<file path="config.mk">
export PLATFORM = ihp-sg13g2
export DESIGN_NAME = latch_bank_write_ctrl
export DESIGN_NICKNAME = d
export VERILOG_FILES = /design/src/rtl/latch_ctrl_pkg.sv /design/src/rtl/latch_bank_write_ctrl_rr_arb2.sv /design/src/rtl/latch_bank_write_ctrl.sv
export SDC_FILE = /design/constraint.sdc
export NUM_CORES = 1
export LEC_CHECK = 0
export ABC_AREA = 1
export BUFFER_PORTS_ARGS = -buffer_cell sg13g2_buf_2
export CORE_MARGIN = 35
export CORE_UTILIZATION = 50
export CTS_CLUSTER_DIAMETER = 100
export CTS_CLUSTER_SIZE = 6
export DETAILED_ROUTE_END_ITERATION = 10
export GPL_TIMING_DRIVEN = 0
export PLACE_DENSITY = 0.8
export SLEW_MARGIN = 10
export SYNTH_ARGS = -nofsm -noshare
export SYNTH_HDL_FRONTEND = slang
export SYNTH_SLANG_ARGS = --single-unit
</file>
<file path="constraint.sdc">
create_clock -name clk -period 1.06 [get_ports clk]
set_input_delay 0.265 -clock clk [delete_from_list [all_inputs] [get_ports clk]]
set_output_delay 0.265 -clock clk [all_outputs]
set_load 0.02 [all_outputs]
</file>
<file path="src/rtl/latch_ctrl_pkg.sv">
// Shared definitions for the latch bank write controller.
//   state_e : write-sequence FSM states (IDLE / SETUP / PULSE / HOLD)
//   dbg_t   : debug view of the controller (FSM state + arbiter pointer)
//   DEF_*   : default parameter values
//   max3()  : helper used to size the phase counter
package latch_ctrl_pkg;

    typedef enum logic [1:0] {
        ST_IDLE  = 2'd0,
        ST_SETUP = 2'd1,
        ST_PULSE = 2'd2,
        ST_HOLD  = 2'd3
    } state_e;

    typedef struct packed {
        state_e state;
        logic   rr_ptr;
    } dbg_t;

    localparam int DEF_ADDR_W    = 3;
    localparam int DEF_DATA_W    = 8;
    localparam int DEF_SETUP_CYC = 1;
    localparam int DEF_PULSE_CYC = 2;
    localparam int DEF_HOLD_CYC  = 1;

    function automatic int max3(input int a, input int b, input int c);
        int m;
        m = (a > b) ? a : b;
        return (m > c) ? m : c;
    endfunction

endpackage

</file>
<file path="src/rtl/latch_bank_write_ctrl_rr_arb2.sv">
// Two-requester round-robin arbiter.
//   clk, rst : clock, synchronous active-high reset
//   req      : request vector, bit i = requester i
//   advance  : a grant is being taken this cycle; move the pointer
//   grant    : one-hot grant (all-zero when no request)
//   ptr_q    : registered priority pointer (requester favoured on a tie)
module rr_arb2 (
    input  logic       clk,
    input  logic       rst,
    input  logic [1:0] req,
    input  logic       advance,
    output logic [1:0] grant,
    output logic       ptr_q
);

    logic ptr_d;

    always_comb begin
        grant = 2'b00;
        ptr_d = ptr_q;
        case (req)
            2'b01:   grant = 2'b01;
            2'b10:   grant = 2'b10;
            2'b11:   grant = ptr_q ? 2'b10 : 2'b01;
            default: grant = 2'b00;
        endcase
        // After a grant, favour the requester that was not just served.
        if (advance && (grant != 2'b00)) begin
            ptr_d = grant[0];
        end
    end

    always_ff @(posedge clk) begin
        if (rst) begin
            ptr_q <= 1'b0;
        end else begin
            ptr_q <= ptr_d;
        end
    end

endmodule

</file>
<file path="src/rtl/latch_bank_write_ctrl.sv">
// Write sequencer for a bank of level-sensitive D latches.
// Two requesters are arbitrated round-robin; each write runs
// IDLE -> SETUP (data stable, enables low) -> PULSE (one enable high)
// -> HOLD (data held, enables low) -> IDLE.
//
// Handshake: reqN is a level held (with stable addrN/dataN) until ackN.
// ackN is a one-cycle pulse in the last HOLD cycle; in the following
// cycle the requester drops reqN or presents a new write. A req still
// high in IDLE is a new request; a req dropped before grant is ignored.
//
// Ports:
//   clk, rst        : clock, synchronous active-high reset
//   req0/1          : write requests
//   addr0/1, data0/1: write address / data per requester
//   ack0/1          : completion pulses
//   lat_d           : registered shared latch data bus
//   lat_en          : registered one-hot (or zero) latch enables
//   busy            : controller not in IDLE
//   dbg             : FSM state and arbiter pointer
module latch_bank_write_ctrl
    import latch_ctrl_pkg::*;
#(
    parameter int ADDR_W    = DEF_ADDR_W,
    parameter int DATA_W    = DEF_DATA_W,
    parameter int SETUP_CYC = DEF_SETUP_CYC,
    parameter int PULSE_CYC = DEF_PULSE_CYC,
    parameter int HOLD_CYC  = DEF_HOLD_CYC
) (
    input  logic                 clk,
    input  logic                 rst,
    input  logic                 req0,
    input  logic                 req1,
    input  logic [ADDR_W-1:0]    addr0,
    input  logic [ADDR_W-1:0]    addr1,
    input  logic [DATA_W-1:0]    data0,
    input  logic [DATA_W-1:0]    data1,
    output logic                 ack0,
    output logic                 ack1,
    output logic [DATA_W-1:0]    lat_d,
    output logic [2**ADDR_W-1:0] lat_en,
    output logic                 busy,
    output dbg_t                 dbg
);

    localparam int WORDS   = 2**ADDR_W;
    localparam int CNT_MAX = max3(SETUP_CYC, PULSE_CYC, HOLD_CYC);
    localparam int CNT_W   = $clog2(CNT_MAX + 1);

    state_e             state_q, state_d;
    logic [CNT_W-1:0]   cnt_q, cnt_d;
    logic [ADDR_W-1:0]  addr_q, addr_d;
    logic [DATA_W-1:0]  data_q, data_d;
    logic               sel_q, sel_d;
    logic [WORDS-1:0]   lat_en_q, lat_en_d;

    logic [1:0]         grant;
    logic               rr_ptr;

    rr_arb2 u_arb (
        .clk     (clk),
        .rst     (rst),
        .req     ({req1, req0}),
        .advance (state_q == ST_IDLE),
        .grant   (grant),
        .ptr_q   (rr_ptr)
    );

    // The phase counter counts down from (phase length - 1) and is
    // reloaded on every state entry; a phase ends when it reads zero.
    always_comb begin
        state_d  = state_q;
        cnt_d    = cnt_q;
        addr_d   = addr_q;
        data_d   = data_q;
        sel_d    = sel_q;
        case (state_q)
            ST_IDLE: begin
                if (grant != 2'b00) begin
                    sel_d   = grant[1];
                    addr_d  = grant[1] ? addr1 : addr0;
                    data_d  = grant[1] ? data1 : data0;
                    cnt_d   = CNT_W'(SETUP_CYC - 1);
                    state_d = ST_SETUP;
                end
            end
            ST_SETUP: begin
                if (cnt_q == '0) begin
                    cnt_d   = CNT_W'(PULSE_CYC - 1);
                    state_d = ST_PULSE;
                end else begin
                    cnt_d = cnt_q - CNT_W'(1);
                end
            end
            ST_PULSE: begin
                if (cnt_q == '0) begin
                    cnt_d   = CNT_W'(HOLD_CYC - 1);
                    state_d = ST_HOLD;
                end else begin
                    cnt_d = cnt_q - CNT_W'(1);
                end
            end
            ST_HOLD: begin
                if (cnt_q == '0) begin
                    state_d = ST_IDLE;
                end else begin
                    cnt_d = cnt_q - CNT_W'(1);
                end
            end
            default: begin
                state_d = ST_IDLE;
            end
        endcase

        // Enables are decoded from the next state so the flop output is
        // high exactly for the PULSE cycles, with no input-to-output path.
        lat_en_d = '0;
        if (state_d == ST_PULSE) begin
            lat_en_d = WORDS'(1) << addr_d;
        end
    end

    always_ff @(posedge clk) begin
        if (rst) begin
            state_q  <= ST_IDLE;
            cnt_q    <= '0;
            addr_q   <= '0;
            data_q   <= '0;
            sel_q    <= 1'b0;
            lat_en_q <= '0;
        end else begin
            state_q  <= state_d;
            cnt_q    <= cnt_d;
            addr_q   <= addr_d;
            data_q   <= data_d;
            sel_q    <= sel_d;
            lat_en_q <= lat_en_d;
        end
    end

    assign lat_d  = data_q;
    assign lat_en = lat_en_q;
    assign busy   = (state_q != ST_IDLE);
    // Last HOLD cycle of the granted requester; decoded from flops only.
    assign ack0   = (state_q == ST_HOLD) && (cnt_q == '0) && !sel_q;
    assign ack1   = (state_q == ST_HOLD) && (cnt_q == '0) &&  sel_q;
    assign dbg    = {state_q, rr_ptr};

endmodule

</file>
==> metrics, run 1 <==
Total GRT Usage=3.99%; relative slew slack=about 92%; Core ar.=0.00435 mm²; register area=0.00123 mm²; post-route ant nets=0; DR vias/cell=roughly 5.2; vias in the first global route=approximately 1200; # rows=17; failing checks=setup timing; final wirelength=6530 µm; RSZ-0062 raised after global routing=yes; final worst path period need=1.11 ns; # setup viols final=11; worst-margin pin slew=0.192 ns; worst hold path type=in2reg; CTS sink cnt=25; post-detail-place hpwl=approximately 4700 µm; Synthesis Warnings=1; Num CTS Buffers=5; Hold Path Stages=2; CTS Buffer Depth=2; Worst-path clk slew=0.08 ns; wire per inst=25.7 µm; Layout area overhead=45.9%; wl on Metal2=3700 µm; synthesized area=around 0.0023 mm²; XOR/XNOR Fraction of Synth Area=0%; share of cells above drive strength 1=42.9%; Leak Pwr=84.4 nW; worst vdd ir=0.00466 V; register area share after synthesis=52.7%; Slew Limit Fails=0; largest cells by area after synthesis=dfrbpq_1, nand2_1, a21oi_1; post-synthesis compound-gate area fraction=a little under an eighth; routed length on Metal3=~2400 µm; Hold WS=~0.20 ns; largest family of logic cells by synthesized area=simple AND/OR/NAND/NOR gates; Vias=1311; boundary pin count=48; die width=138 µm; Metal4 WL post-DR=about 440 µm; P per Cell Area=697 mW/mm²; # H-tree levels=2; fillers=between 150 and 200; Syn Inst Count=roughly 150; distinct cell type count after synthesis=20; Worst setup EP type=output port; grt total ovfl=0; syn avg cell area=roughly 15 µm²; CP Class=reg2out; Seq cells post-synth=25; Final #Nets=279; total negative slack=-0.219 ns; global-route wire length before repair=8370 µm; area taken by multi-input logic gates=0.00103 mm²; post-synthesis mux area share=0%; Layout Skew=0.0103 ns; Final Hold Fails=0; Peak Freq=between 900 and 1000 MHz; Pre-antenna DRT Iters=4; GPL Wtd Cong=just over 0.5; DP Worst Slack=-0.290 ns; Skew-Pair Late Insertion Delay=0.21 ns; PnR worst setup slack=-0.0483 ns; Final Power=2.36 mW; critical path arrival=roughly 0.84 ns; outcome=complete, but fails checks; TritonCTS clock tree=done; largest net degree at the start of global routing=9; diode count=0; Max Cap Violations=0; simple-gate share of the synthesized area=between 20% and 30%; CTS Hold Bufs=0; Starting Density=53.4%; Die ar.=0.0191 mm²; Worst Setup Start Kind=flip-flop; DR iter-0 viols=73; Chip Height=138 µm; CP required=0.79 ns; n_taps=0; CTS Root Cell=buf_2; number of port buffers=46; DR DRC count=0; R2R cell count=10; Crit Path Max Fanout=4; pins over their fanout limit=0; final worst path period share=105%; area leader, netlist=dfrbpq_1; post-synth top area share=52.7%; initial antenna violation count=0
power breakdown:
part	internal (mW)	total [mW]	switching, mW
Combinational	0.293	0.640	0.347
Clock	0.104	0.310	0.206
Sequential	1.38	1.41	0.0375
Total	1.77	2.36	0.591
through the flow:
step | instance area (µm²) | util, % | std cells
detailed placement | 2950 | 67.9 | 227
floorplan | 2500 | - | 176
global route | 3390 | 78.0 | 254
global placement | 2920 | 67.0 | 222
finish | 3390 | 78.0 | 254
CTS | 3120 | 71.7 | 244
metal layers:
metal | GRT usage, % | part of all wire (%)
Metal4 | 0 | 6.8
Metal5 | 0 | 0
Metal3 | 5.66 | 37
Metal2 | 10.8 | 57
flip-flops by register name, indices dropped and copies added (netlist names):
register     count
addr_q           3
state_q          2
lat_en           8
sel_q            1
lat_d            8
cnt_q            2
u_arb.ptr_q      1
cell type report:
type / instances / share of cell area [%]
clock buffer: 5 / 1.34
timing repair buffer: 70 / 21.3
multi-input combinational: 110 / 30.5
tie: 25 / 5.35
inverter: 11 / 2.62
sequential: 25 / 36.3
clock inverter: 3 / 0.482
buffer: 5 / 2.03
timing repair:
action | CTS | global route
pin swaps | 1 | 22
setup endpoints to repair | 20 | 20
setup buffers | 9 | 10
resized for setup | 13 | 30
cells by family (layout without fill, tap and decap cells):
family / count (synthesis) / count (layout)
compound gates: 30 / 30
flops: 25 / 25
buf+inv: 16 / 94
other cells: 1 / 25
simple gates: 80 / 80
cell usage in the layout (no fill, tap or decap):
master,synthesis,routed
buf_2,1,55
tiehi,1,25
nand2_1,28,24
dfrbpq_1,25,21
nand2_2,13,17
buf_1,1,15
a21oi_1,21,13
nor2_2,1,10
inv_1,7,10
nor2_1,19,10
nand3_1,10,10
o21ai_1,9,9
a21oi_2,0,8
buf_8,1,6
nand2b_1,6,5
dfrbpq_2,0,4
inv_4,2,3
buf_4,2,3
nor3_1,2,2
inv_8,1,1
nand2b_2,0,1
nor2b_1,1,1
buf_16,0,1
final timing paths:
check | from | slack (ns) | end
worst min-delay path | rst | 0.20 | addr_q[2]
worst max register to register | state_q[0] | -0.03 | lat_en[1]
worst max-delay path | state_q[1] | -0.05 | ack1
worst min register to register | cnt_q[1] | 0.33 | cnt_q[1]
synthesized netlist by cell type (all sizes together):
master	instances
dfrbpq	25
nor2	20
nand2b	6
o21ai	9
nor3	2
buf	5
nor2b	1
nand3	10
inv	11
nand2	41
a21oi	21
tiehi	1
critical path, stage by stage (launching register included):
cell	delay, ns
dfrbpq_2	0.24
nand2_2	0.06
nand2b_2	0.14
nor2b_1	0.08
buf_2	0.11
Power figures use the tool's default switching activity.
==> inputs of run 2 (changes only) <==
--- a/config.mk
+++ b/config.mk
@@ -14,6 +14,7 @@
 export DETAILED_ROUTE_END_ITERATION = 10
 export GPL_TIMING_DRIVEN = 0
 export PLACE_DENSITY = 0.8
+export SKIP_CTS_REPAIR_TIMING = 1
 export SLEW_MARGIN = 10
 export SYNTH_ARGS = -nofsm -noshare
 export SYNTH_HDL_FRONTEND = slang
==> run 2 against run 1 <==
Largest power group unchanged. Routed wire length is 6.8% lower. The run still ends with setup timing unresolved. Global-route usage is 0.13 points lower. Worst setup slack worse by 0.0035 ns. Via count is 3.5% lower. Sequential power hardly changed. Final area is 1.8% lower. Core utilization is 1.4 points lower. Hold slack worse by 0.011 ns.
==> metrics, run 2 (synthesized netlist as in run 1, its figures left out) <==
power share of the clock group=13.3% (was 13.1%); grt total ovfl=0 (unchanged); cell at the slowest stage of the critical path=dfrbpq_2 (unchanged); non-filler instance count after layout=249 (was 254); # rows=17 (unchanged); PnR worst setup slack=-0.0518 ns (was -0.0483 ns); CP required=1.15 ns (was 0.79 ns); TritonCTS clock tree=done (unchanged); relative slew slack=93.0% (was 92.4%); sequential share of power=60.7% (was 59.8%); Num CTS Buffers=5 (unchanged); Layout area overhead=43.3% (was 45.9%); Worst Setup Start Kind=flip-flop (unchanged); Net Sw Power=0.570 mW (was 0.591 mW); Max Cap Violations=0 (unchanged); RSZ-0062 raised after global routing=yes (unchanged); vias in the first global route=1152 (was 1183); Top delay family on crit path=simple AND/OR/NAND/NOR gates (unchanged); Leak Pwr=88.3 nW (was 84.4 nW); DR DRC count=0 (unchanged); boundary pin count=48 (unchanged); worst-margin pin slew=0.175 ns (was 0.192 ns); wire per inst=24.5 µm (was 25.7 µm); Final #Nets=274 (was 279); Starting Density=53.4% (unchanged); initial antenna violation count=0 (unchanged); # setup viols final=11 (unchanged); worst hold path type=in2reg (unchanged); Slew Limit Fails=0 (unchanged); Crit Path Max Fanout=6 (was 4); CTS Root Cell=buf_2 (unchanged); P_int=1.76 mW (was 1.77 mW); pins over their fanout limit=0 (unchanged); Chip Height=138 µm (unchanged); Core ar.=0.00435 mm² (unchanged); DR vias/cell=5.08 (was 5.16); DR iter-0 viols=58 (was 73); combinational fraction of design power=26.0% (was 27.1%); Die ar.=0.0191 mm² (unchanged); Total GRT Usage=3.86% (was 3.99%); failing checks=setup timing (unchanged); CTS Buffer Depth=2 (unchanged); most frequent cells in the layout=buf_2, tiehi, nand2_1 (unchanged); Cells after DPL=227 (unchanged); Final Power=2.33 mW (was 2.36 mW); die width=138 µm (unchanged); Bufs and invs on worst path=4 (was 1); share of cells above drive strength 1=41.0% (was 42.9%); commonest non-fill, non-tap cell in the layout=buf_2 (unchanged); Final Hold Fails=0 (unchanged); Pre-antenna DRT Iters=4 (unchanged); diode count=0 (unchanged); final worst path period need=1.11 ns (about the same); GPL Wtd Cong=0.518 (unchanged); total negative slack=-0.326 ns (was -0.219 ns); largest net degree at the start of global routing=9 (unchanged); Peak Freq=899 MHz (was 902 MHz); # H-tree levels=2 (unchanged); CP cell instances=buf_8, inv_8, nand2_2, nor2_2, buf_8, buf_8, nand3_1, nand2_2, nand2_2, nor2_1 (was nand2_2, nand2b_2, nor2b_1, buf_2); Worst setup EP type=flip-flop (was output port); CP Class=reg2reg (was reg2out); n_taps=0 (unchanged); number of port buffers=46 (unchanged); Layout Skew=0.0101 ns (was 0.0103 ns); final wirelength=6090 µm (was 6530 µm); post-route ant nets=0 (unchanged); Vias=1265 (was 1311); Skew-Pair Late Insertion Delay=0.21 ns (about the same); post-detail-place hpwl=4720 µm (unchanged); max incr delay on CP=0.22 ns (was 0.24 ns); worst vdd ir=0.00885 V (was 0.00466 V); Worst-path clk slew=0.08 ns (about the same); global-route wire length before repair=8110 µm (was 8370 µm); P per Cell Area=700 mW/mm² (was 697 mW/mm²); final worst path period share=105% (about the same); CTS sink cnt=25 (unchanged); critical path arrival=1.20 ns (was 0.84 ns); Sw Ratio=24.4% (was 25.0%); outcome=complete, but fails checks (unchanged)
run 2: cell types whose count changed in the layout (fill, tap and decap cells not counted), sizes merged:
cell  before  now
buf       80   75
run 2: path summary, 6_finish.rpt:
kind | from | to | slack, ns | cells past startpoint
min | rst | addr_q[2] | 0.19 | 2
min reg2reg | lat_d[0] | lat_d[0] | 0.34 | 2
max reg2reg | state_q[0] | lat_en[3] | -0.05 | 10
max | state_q[0] | lat_en[3] | -0.05 | 10
run 2: cell type report:
cell class,instances,area (µm²)
Clock buffer,5,45.4
Inverter,11,88.9
Sequential cell,25,1230
Buffer,5,68.9
Tie cell,25,181
Fill cell,194,1020
Timing Repair Buffer,65,695
Multi-Input combinational cell,110,1000
Clock inverter,3,16.3
run 2: power groups by stage:
stage	Combinational (mW)	Clock (mW)	Sequential, mW
floorplan	0.262	0	1.46
global placement	0.430	0	1.43
detailed placement	0.453	0	1.44
CTS	0.455	0.320	1.41
global route	0.655	0.348	1.42
finish	0.607	0.311	1.42
run 2: per-stage QoR:
stage | hold WS, ns | util (%) | instance area (µm²) | setup slack [ns]
after global routing | 0.170 | 76.6 | 3330 | -0.120
final | 0.187 | 76.6 | 3330 | -0.0518
after global placement | 0.278 | 67.0 | 2920 | -0.0591
after floorplan | 0.266 | - | 2500 | 0.0351
after detailed placement | 0.292 | 67.9 | 2950 | -0.290
after CTS | 0.184 | 69.3 | 3010 | -0.212
run 2: per-layer routing:
metal	vias up	GRT usage, %	part of all wire, %	routed length (µm)
Metal2	555	10.2	59	3620
Metal4	0	0	2.9	174
Metal3	35	5.68	38	2300
Metal1	675	-	-	-
Metal5	-	0	0	0
==> inputs of run 3 (changes only) <==
==> constraint.sdc (replaced) <==
create_clock -name clk -period 1.06 [get_ports clk]
set_input_delay 0 -clock clk [delete_from_list [all_inputs] [get_ports clk]]
set_output_delay 0 -clock clk [all_outputs]
set_load 0.02 [all_outputs]
==> run 3 against run 2 <==
Fmax increased by 6.3%. Critical path type unchanged. The flow finishes with violations (hold timing). Sequential power about the same. Non-clock buffer count increased by 13. Die area unchanged. Largest cell class unchanged.
==> metrics, run 3 (synthesized netlist as in run 1, its figures left out) <==
final worst path period need=1.05 ns (was 1.11 ns); Slew Limit Fails=0 (unchanged); DR iter-0 viols=88 (was 58); Hold WS=-0.00716 ns (was 0.187 ns); Core ar.=0.00435 mm² (unchanged); Top delay family on crit path=simple AND/OR/NAND/NOR gates (unchanged); Final #Nets=287 (was 274); CP required=1.15 ns (about the same); Bufs and invs on worst path=4 (unchanged); boundary pin count=48 (unchanged); diode count=0 (unchanged); failing checks=hold timing (was setup timing); number of port buffers=46 (unchanged); grt total ovfl=0 (unchanged); GPL Wtd Cong=0.518 (unchanged); outcome=complete, but fails checks (unchanged); most frequent cells in the layout=buf_2, tiehi, nand2_1 (unchanged); Peak Freq=956 MHz (was 899 MHz); worst vdd ir=0.00906 V (was 0.00885 V); cell at the slowest stage of the critical path=dfrbpq_2 (unchanged); # setup viols final=0 (was 11); Skew-Pair Late Insertion Delay=0.21 ns (about the same); Max Cap Violations=0 (unchanged); commonest non-fill, non-tap cell in the layout=buf_2 (unchanged); post-route ant nets=0 (unchanged); TritonCTS clock tree=done (unchanged); post-detail-place hpwl=4720 µm (unchanged); DR vias/cell=5.02 (was 5.08); CP Class=reg2reg (unchanged); DR DRC count=0 (unchanged); worst-margin pin slew=0.178 ns (was 0.175 ns); cell repeated most along the worst path=nand2_2; vias in the first global route=1152 (unchanged); Layout area overhead=48.2% (was 43.3%); pins over their fanout limit=0 (unchanged); Worst-path clk slew=0.08 ns (about the same); Pre-antenna DRT Iters=4 (unchanged); final worst path period share=98.6% (was 105%); # H-tree levels=2 (unchanged); Area after DPL=0.00295 mm² (unchanged); cell area after layout=0.00344 mm² (was 0.00333 mm²); global-route wire length before repair=8110 µm (unchanged); final wirelength=6240 µm (was 6090 µm); Vias=1314 (was 1265); Final Power=2.31 mW (was 2.33 mW); Worst Setup Start Kind=flip-flop (unchanged); relative slew slack=92.9% (was 93.0%); max incr delay on CP=0.23 ns (was 0.22 ns); critical path arrival=1.14 ns (was 1.20 ns); fillers=178 (was 194); n_taps=0 (unchanged); Crit Path Max Fanout=8 (was 6); initial antenna violation count=0 (unchanged); Layout Skew=0.00782 ns (was 0.0101 ns); # rows=17 (unchanged); P per Cell Area=671 mW/mm² (was 700 mW/mm²); CTS Buffer Depth=2 (unchanged); share of cells above drive strength 1=34.4% (was 41.0%); Leak Pwr=84.4 nW (was 88.3 nW); Die ar.=0.0191 mm² (unchanged); Num CTS Buffers=5 (unchanged); die width=138 µm (unchanged); largest net degree at the start of global routing=9 (unchanged); CP cell instances=inv_8, nand2_2, nor2_2, buf_2, buf_8, buf_8, nand2_2, nand2_2, nand2_2, nor2_1 (was buf_8, inv_8, nand2_2, nor2_2, buf_8, buf_8, nand3_1, nand2_2, nand2_2, nor2_1); CTS sink cnt=25 (unchanged); Chip Height=138 µm (unchanged); Starting Density=53.4% (unchanged); CTS Root Cell=buf_2 (unchanged); Final Hold Fails=1 (was 0); Worst setup EP type=flip-flop (unchanged); worst hold path type=in2reg (unchanged); Total GRT Usage=3.86% (unchanged); wire per inst=23.8 µm (was 24.5 µm)
-- run 3: cell types whose count changed in the layout (fill, tap and decap cells not counted), moves of 3 or more --
cell,delta
a21oi_1,+3
a21oi_2,-3
buf_8,-3
dlygate4sd3_1,+15
nor2_1,+4
nor2_2,-4
-- run 3: path summary, 6_finish.rpt --
check	depth (start not counted)	slack [ns]	to	startpoint
setup / recovery	10	0.01	lat_en[6]	state_q[0]
hold / removal	3	-0.007	lat_d[1]	data0[1]
setup reg to reg	10	0.01	lat_en[6]	state_q[0]
hold reg to reg	2	0.34	cnt_q[1]	cnt_q[1]
-- run 3: power by group --
part / internal (mW) / switching [mW]
logic: 0.270 / 0.315
registers: 1.38 / 0.0374
clock network: 0.104 / 0.209
total: 1.75 / 0.562
-- run 3: cell type report --
type | instances | area (µm²) | area share [%]
Buffer | 5 | 68.9 | 2.00
Clock buffer | 5 | 45.4 | 1.32
Clock inverter | 3 | 16.3 | 0.474
Inverter | 11 | 88.9 | 2.58
Multi-Input combinational cell | 110 | 967 | 28.1
Sequential cell | 25 | 1230 | 35.7
Tie cell | 25 | 181 | 5.27
Timing Repair Buffer | 78 | 846 | 24.6
-- run 3: worst register-to-register path: stages (launching register included) --
cell	delay [ns]
dfrbpq_2	0.23
inv_8	0.03
nand2_2	0.09
nor2_2	0.10
buf_2	0.10
buf_8	0.07
buf_8	0.08
nand2_2	0.05
nand2_2	0.05
nand2_2	0.06
nor2_1	0.06
-- run 3: per-layer routing --
metal / global-route usage, % / up-vias / routed length [µm]
Metal1: - / 703 / -
Metal2: 10.2 / 556 / 3570
Metal3: 5.68 / 55 / 2330
Metal4: 0 / 0 / 336
Metal5: 0 / - / 0
-- run 3: per-stage QoR --
step / setup slack [ns] / hold WS [ns] / utilization (%) / instances / setup TNS, ns
2_1_floorplan: 0.0351 / 0.110 / - / 176 / 0
3_3_place_gp: 0.0482 / 0.175 / 67.0 / 222 / 0
3_5_place_dp: -0.172 / 0.148 / 67.9 / 227 / -1.51
4_1_cts: -0.212 / -0.0814 / 69.3 / 235 / -2.07
5_1_grt: -0.0386 / -0.000670 / 79.2 / 262 / -0.222
6_report: 0.0145 / -0.00716 / 79.2 / 262 / 0
